**config.mk**
```make
export PLATFORM = ihp-sg13g2
export DESIGN_NAME = clock_12h
export DESIGN_NICKNAME = d
export VERILOG_FILES = /design/src/rtl/clock_12h_pkg.sv /design/src/rtl/clock_12h_prescaler.sv /design/src/rtl/clock_12h.sv
export SDC_FILE = /design/constraint.sdc
export NUM_CORES = 1
export LEC_CHECK = 0
export ABC_AREA = 0
export BUFFER_PORTS_ARGS = -buffer_cell sg13g2_buf_2
export CORE_MARGIN = 20
export CORE_UTILIZATION = 52
export DETAILED_ROUTE_END_ITERATION = 7
export PLACE_DENSITY = 0.88
export SLEW_MARGIN = 10
export SYNTH_ARGS = -nofsm -noshare
export SYNTH_HDL_FRONTEND = slang
export SYNTH_SLANG_ARGS = --single-unit
```
**constraint.sdc**
```tcl
create_clock -name clk -period 1.3 [get_ports clk]
set_input_delay 0.065 -clock clk [delete_from_list [all_inputs] [get_ports clk]]
set_output_delay 0.065 -clock clk [all_outputs]
set_load 0.005 [all_outputs]
```
**src/rtl/clock_12h_pkg.sv**
```systemverilog
`default_nettype none
// ============================================================================
// Module   : clock_12h_pkg
// Brief    : Shared limits, time record type and helpers for the 12-hour clock
// Revision : 1.0 - initial release
// ============================================================================
package clock_12h_pkg;

   localparam logic [5:0] SEC_MAX  = 6'd59;
   localparam logic [5:0] MIN_MAX  = 6'd59;
   localparam logic [3:0] HOUR_MAX = 4'd12;
   localparam logic [3:0] HOUR_MIN = 4'd1;

   typedef struct packed {
      logic [5:0] sec;
      logic [5:0] min;
      logic [3:0] hour;
      logic       pm;
   } time_t;

   // 12:00:00 AM
   localparam time_t RESET_TIME = '{sec: 6'd0, min: 6'd0, hour: HOUR_MAX, pm: 1'b0};

   // Hour step with 12-hour rules: 11 -> 12 flips AM/PM, 12 -> 1 does not.
   function automatic time_t advance_hour(input time_t t);
      time_t r;
      r = t;
      if (t.hour == HOUR_MAX) begin
         r.hour = HOUR_MIN;
      end else begin
         r.hour = t.hour + 4'd1;
         if (t.hour == (HOUR_MAX - 4'd1)) begin
            r.pm = ~t.pm;
         end
      end
      return r;
   endfunction

   // Modulo-(vmax+1) increment for the seconds and minutes fields.
   function automatic logic [5:0] wrap_inc(input logic [5:0] v, input logic [5:0] vmax);
      return (v == vmax) ? 6'd0 : (v + 6'd1);
   endfunction

endpackage
`default_nettype wire

```
**src/rtl/clock_12h_prescaler.sv**
```systemverilog
`default_nettype none
// ============================================================================
// Module   : clock_12h_prescaler
// Brief    : Divides clk into a one-cycle seconds tick while enabled
// Revision : 1.0 - initial release
// ============================================================================
module clock_12h_prescaler
   import clock_12h_pkg::*;
#(
   parameter int TICKS_PER_SEC = 1
) (
   input  logic clk,
   input  logic rst_n,
   input  logic en,
   output logic tick
);

   // A one-tick-per-cycle divider still needs a 1-bit counter to keep widths legal.
   localparam int            CW     = (TICKS_PER_SEC > 1) ? $clog2(TICKS_PER_SEC) : 1;
   localparam logic [CW-1:0] C_LAST = CW'(TICKS_PER_SEC - 1);

   logic [CW-1:0] r_cnt;

   // Count 0..TICKS_PER_SEC-1 only while enabled; frozen otherwise.
   always_ff @(posedge clk or negedge rst_n) begin
      if (!rst_n) begin
         r_cnt <= '0;
      end else if (en) begin
         r_cnt <= (r_cnt == C_LAST) ? '0 : (r_cnt + CW'(1));
      end
   end

   assign tick = en && (r_cnt == C_LAST);

endmodule
`default_nettype wire

```
**src/rtl/clock_12h.sv**
```systemverilog
`default_nettype none
// ============================================================================
// Module   : clock_12h
// Brief    : 12-hour HH:MM:SS AM/PM clock tile with hour/minute set buttons
// Revision : 1.0 - initial release
// ============================================================================
module clock_12h
   import clock_12h_pkg::*;
#(
   parameter int TICKS_PER_SEC = 1
) (
   input  logic       clk,
   input  logic       rst_n,
   input  logic       ena,
   input  logic [7:0] ui_in,
   output logic [7:0] uo_out,
   input  logic [7:0] uio_in,
   output logic [7:0] uio_out,
   output logic [7:0] uio_oe
);

   // Button vectors: bit 0 = hour advance, bit 1 = minute advance.
   logic [1:0] r_sync1;
   logic [1:0] r_sync2;
   logic [1:0] r_prev;
   logic [1:0] w_press;
   logic       w_tick;
   time_t      r_time;
   time_t      w_next;

   clock_12h_prescaler #(
      .TICKS_PER_SEC(TICKS_PER_SEC)
   ) u_prescaler (
      .clk  (clk),
      .rst_n(rst_n),
      .en   (ena & ~ui_in[0]),
      .tick (w_tick)
   );

   // Two-flop synchronizer plus edge register; the whole chain freezes with ena.
   always_ff @(posedge clk or negedge rst_n) begin
      if (!rst_n) begin
         r_sync1 <= 2'b00;
         r_sync2 <= 2'b00;
         r_prev  <= 2'b00;
      end else if (ena) begin
         r_sync1 <= ui_in[2:1];
         r_sync2 <= r_sync1;
         r_prev  <= r_sync2;
      end
   end

   assign w_press = r_sync2 & ~r_prev & {2{ena}};

   // Next time: button adjusts take priority and swallow a coincident tick.
   always_comb begin
      w_next = r_time;
      if (w_press[0]) begin
         w_next = advance_hour(w_next);
      end
      if (w_press[1]) begin
         w_next.min = wrap_inc(r_time.min, MIN_MAX);
      end
      if ((w_press == 2'b00) && w_tick) begin
         w_next.sec = wrap_inc(r_time.sec, SEC_MAX);
         if (r_time.sec == SEC_MAX) begin
            w_next.min = wrap_inc(r_time.min, MIN_MAX);
            if (r_time.min == MIN_MAX) begin
               w_next = advance_hour(w_next);
            end
         end
      end
   end

   // Time-of-day register.
   always_ff @(posedge clk or negedge rst_n) begin
      if (!rst_n) begin
         r_time <= RESET_TIME;
      end else begin
         r_time <= w_next;
      end
   end

   assign uo_out  = {1'b0, r_time.min[5:4], r_time.pm, r_time.hour};
   assign uio_out = {r_time.min[3:0], r_time.sec[5:2]};
   assign uio_oe  = 8'hFF;

   // Inputs and bits with no function on this tile.
   logic w_unused;
   assign w_unused = &{1'b0, uio_in, ui_in[7:3], r_time.sec[1:0]};

endmodule
`default_nettype wire

```
Word-level counts from Yosys, hierarchy flattened --
Index checks and enable logic that the tools add are counted.
Word-level totals: register bits 24, output and inout port bits 24, memory bits (read-only) 0, memory bits (writable) 0, latch bits 0, memories 0, word-level logic and storage cells 44, input port bits 19
Cells by class: mux-type cells 14, equality and inequality tests 6, bitwise operators 8, add/sub/neg operators 5, reduce and logical (&&, ||, !) cells 3, shift-type cells 0, div/mod/pow operators 0, $lt $le $gt $ge 0, multipliers 0
Operators with widths (count):
- 6-bit 2-to-1 mux | 3
- 17-bit 2-to-1 mux | 1
- 4-bit == test, second input constant | 4
- 6-bit by 1-bit adder with 6-bit output, second input constant | 2
- 6-bit == test, second input constant | 2
- 11-bit 2-to-1 mux | 1
- 5-bit 2-to-1 mux | 2
- 4-bit by 1-bit adder with 4-bit output, second input constant | 2
- 4-bit 2-to-1 mux | 2
- 1-bit 2-to-1 mux | 5
- 2-bit AND | 2
- 1-bit inverter | 4
- 1-bit logical AND | 2
- 2-bit logical NOT | 1
- 2-bit inverter | 1
- 1-bit adder, second input constant | 1
- 1-bit AND | 1

Depth between registers and ports, before layout --
depth after elaboration 10, depth in mapped cells 7, mapped depth without buffers 5

Cells and area by module --
A second synthesis with hierarchy kept.
Second synthesis, totals: cell total of the unflattened synthesis 147, area, all modules 2362.3 um^2
By module, submodules not included:
- clock_12h | cells an instance 146, sequential area each 1126.7 um^2, times used 1, area an instance 2355.1 um^2
- clock_12h_prescaler | cells an instance 1, sequential area each 0.0 um^2, times used 1, area an instance 7.3 um^2

Least setup slack after synthesis --
No wires, ideal clock.
path kind reg-to-reg, start register r_time[11] (netlist name), end register r_time, in the netlist uo_out[3], setup time 138 ps, required time 1162 ps, clock period less this slack 1069 ps, setup slack 231 ps, stages on the path, launching flop included 7, path buffers 1, arrival time 932 ps, path through dfrbpq_1 > nand2_1 > nor4_2 > nand3_1 > buf_4 > or3_1 > a221oi_1
Between the ends: word-level cells in the longest chain between the ends 3
RTL lines:
- from (decl) | line clock_12h.sv:28 | time_t r_time;
- from (signal assigned) | line clock_12h.sv:80 | r_time <= w_next;
- 6-bit == test | line clock_12h.sv:66 | if (r_time.sec == SEC_MAX) begin
- 11-bit 2-to-1 mux | line clock_12h.sv:66
- 17-bit 2-to-1 mux | line clock_12h.sv:64 | if ((w_press == 2'b00) && w_tick) begin
Every way passes these cells. The select of a mux whose other input is x is not followed. A chain may end at the register's enable or synchronous reset.

==> impl_metrics.json <==
{
  "worst_hold_path.num_cells": 2,
  "yosys-top-cells-area": "dfrbpq_1, buf_1, mux2_1, xnor2_1, nand2_1",
  "cp_num_cells": 6,
  "crit_path_max_incr_delay_ns": 0.24,
  "area_growth_pct": 6.90,
  "cts.clk_slew.worst_paths_ns": 0.07,
  "powerDensity_nw_per_um2": 853,
  "grt_setup_unrepaired": "false",
  "drive_above_1_share": 0.200,
  "status": "completed",
  "hold_viol": 0,
  "grt_max_degree": 9,
  "crit_buf_inv": 1,
  "fmax_ghz": 0.821,
  "critPathArrivalTime_ns": 1.31,
  "vias_per_cell": 6.11,
  "row_count": 17,
  "crit_chain": "nand2_1 -> nor4_2 -> buf_1 -> a21oi_2 -> nor3_1 -> mux2_1",
  "worstPathRequired_ns": 1.39,
  "clk_latency_ns": 0.19,
  "vdd.ir_drop.worst_uv": 4110,
  "synth_cells": 149,
  "slew_headroom": 0.899,
  "hpwl_um": 3070,
  "synth_seq_cells": 23,
  "overflow": 0,
  "yosysSeqAreaShare": 0.466,
  "min_period_over_period": 0.937,
  "start_util": 0.557,
  "yosysTopAreaCell": "dfrbpq_1",
  "worst_setup_path_start_kind": "flip-flop",
  "leakage_nw": 120,
  "fin_nets": 190,
  "fin_crit_ns": 1.22,
  "cts_root_buffer": "buf_2",
  "gp_congestion": 0.534,
  "end_kind": "flip-flop",
  "fillers": 242,
  "fp.coreArea_um2": 4350,
  "wl_um": 3990,
  "slew_viol_final": 0,
  "rr_worst_depth": 6,
  "num_io_pins": 43,
  "synth_cell_type_count": 33,
  "clk_path_buf_depth": 2,
  "crit_path_max_fanout": 8,
  "diodes": 0,
  "synth_warnings": 1,
  "grt_pass1_vias": 994,
  "h-tree-depth": 2,
  "fanout_violations": 0,
  "criticalPathCategory": "reg -> reg",
  "post-route-util": 0.595,
  "die_h_um": 108,
  "synth.avg_cell_area_um2": 16.2,
  "synth_area_um2": 2420,
  "synth_top_cells_by_count": "buf_1, dfrbpq_1, nand2_1",
  "cts_sinks": 23,
  "ys_dominant_reg_cell": "dfrbpq_1",
  "port_buffers": 20,
  "slowest_stage": "dfrbpq_1",
  "setup_violations": 0,
  "first_iter_violations": 40,
  "antenna_found_initial": 0,
  "cts_made_buffers": 5,
  "cts_tree": "built",
  "dieArea_um2": 11700,
  "vias": 1038,
  "ant_nets": 0,
  "nWellTaps": 0,
  "grt_first_pass_wirelength_um": 6290,
  "post_drt_wl_per_cell_um": 23.5,
  "path_delay_family": "simple AND/OR/NAND/NOR gates",
  "clock_skew_ns": 0.00588,
  "whs_ns": 0.0621,
  "drt-pass1-iter-count": 4,
  "maxCapViolCount": 0,
  "grt_usage": 0.0477,
  "drcViolationCount": 0,
  "die_w_um": 108,
  "holdBufCountCts": 0,
  "hp-class": "in -> reg",
  "tightest_slew_ns": 0.254,
  "yosysMostFrequentCell": "buf_1",
  "synth_top_area_frac": 0.466
}
[what timing repair did]
action / in CTS / in global routing
gates resized for setup: 0 / 3
setup endpoints to repair: 3 / 3
setup buffers: 2 / 3
pin swaps: 1 / 1
gates cloned: 0 / 0
[final timing paths]
| kind | endpoint | slack [ns] | startpoint |
|---|---|---|---|
| min in group asynchronous | uio_out[6]$_DFF_PN0_ | 0.11 | rst_n |
| max in group asynchronous | uio_out[3]$_DFFE_PN0P_ | 0.93 | rst_n |
| setup / recovery | uo_out[6]$_DFF_PN0_ | 0.08 | r_time[11]$_DFFE_PN0P_ |
| hold reg to reg | r_time[12]$_DFFE_PN0P_ | 0.31 | r_time[12]$_DFFE_PN0P_ |
| setup reg to reg | uo_out[6]$_DFF_PN0_ | 0.08 | r_time[11]$_DFFE_PN0P_ |
| hold / removal | r_sync1[1]$_DFFE_PN0P_ | 0.06 | ui_in[2] |
[area by class of cell]
cell class | count | area [um^2] | share of cell area
clock buffer | 5 | 45.4 | 0.0175
clock inverter | 1 | 5.44 | 0.00210
inverter | 6 | 32.7 | 0.0126
multi-input combinational | 90 | 1000 | 0.388
sequential | 23 | 1130 | 0.437
tie | 9 | 65.3 | 0.0252
timing repair buffer | 36 | 305 | 0.118
[through the flow]
step	total power, mW	setup TNS [ns]	cells	setup slack (ns)	instance area [um^2]
floorplan	1.83	0	156	0.231	2470
global placement	1.95	0	159	0.0351	2480
detailed placement	2.00	-0.000783	159	-0.000783	2480
CTS	2.21	0	167	0.0862	2550
global route	2.34	0	170	0.0138	2590
finish	2.21	0	170	0.0814	2590
[cell usage in the layout (no fill, tap or decap), drive strengths merged, types with 2 or more instances in the layout]
master,count
o21ai,9
nor4,5
nor2,6
nand2,13
nand3,6
nand4,2
and2,3
nor2b,3
nand3b,2
xor2,2
nand2b,4
inv,7
dfrbpq,23
tiehi,8
buf,41
or3,4
a21o,4
a21oi,4
nor3,4
mux2,8
xnor2,7
[report_power, final]
part	internal [mW]	switching, mW
Combinational	0.288	0.279
Sequential	1.25	0.169
Clock	0.0793	0.138
[per-layer routing]
layer   global-route usage  part of all wire  wire [um]  vias to the layer above
Metal1                   -                 -          -                      530
Metal2               0.128              0.56       2220                      473
Metal3              0.0687              0.40       1610                       35
Metal4             0.00243             0.038        152                        0
Metal5                   0                 0          0                        -
[flip-flops by register name, indices dropped and copies added, names as in the netlist]
register and count:
r_prev 2, r_sync1 2, r_sync2 2, r_time 2, uio_out 8, uo_out 7
[cells by family after synthesis]
| group | share of synthesized area |
|---|---|
| mux | 0.0600 |
| flops | 0.466 |
| xor+xnor | 0.0540 |
| other cells | 0.00600 |
| buf+inv | 0.117 |
| compound gates | 0.0824 |
| simple gates | 0.215 |
Power figures use the tool's default switching activity.
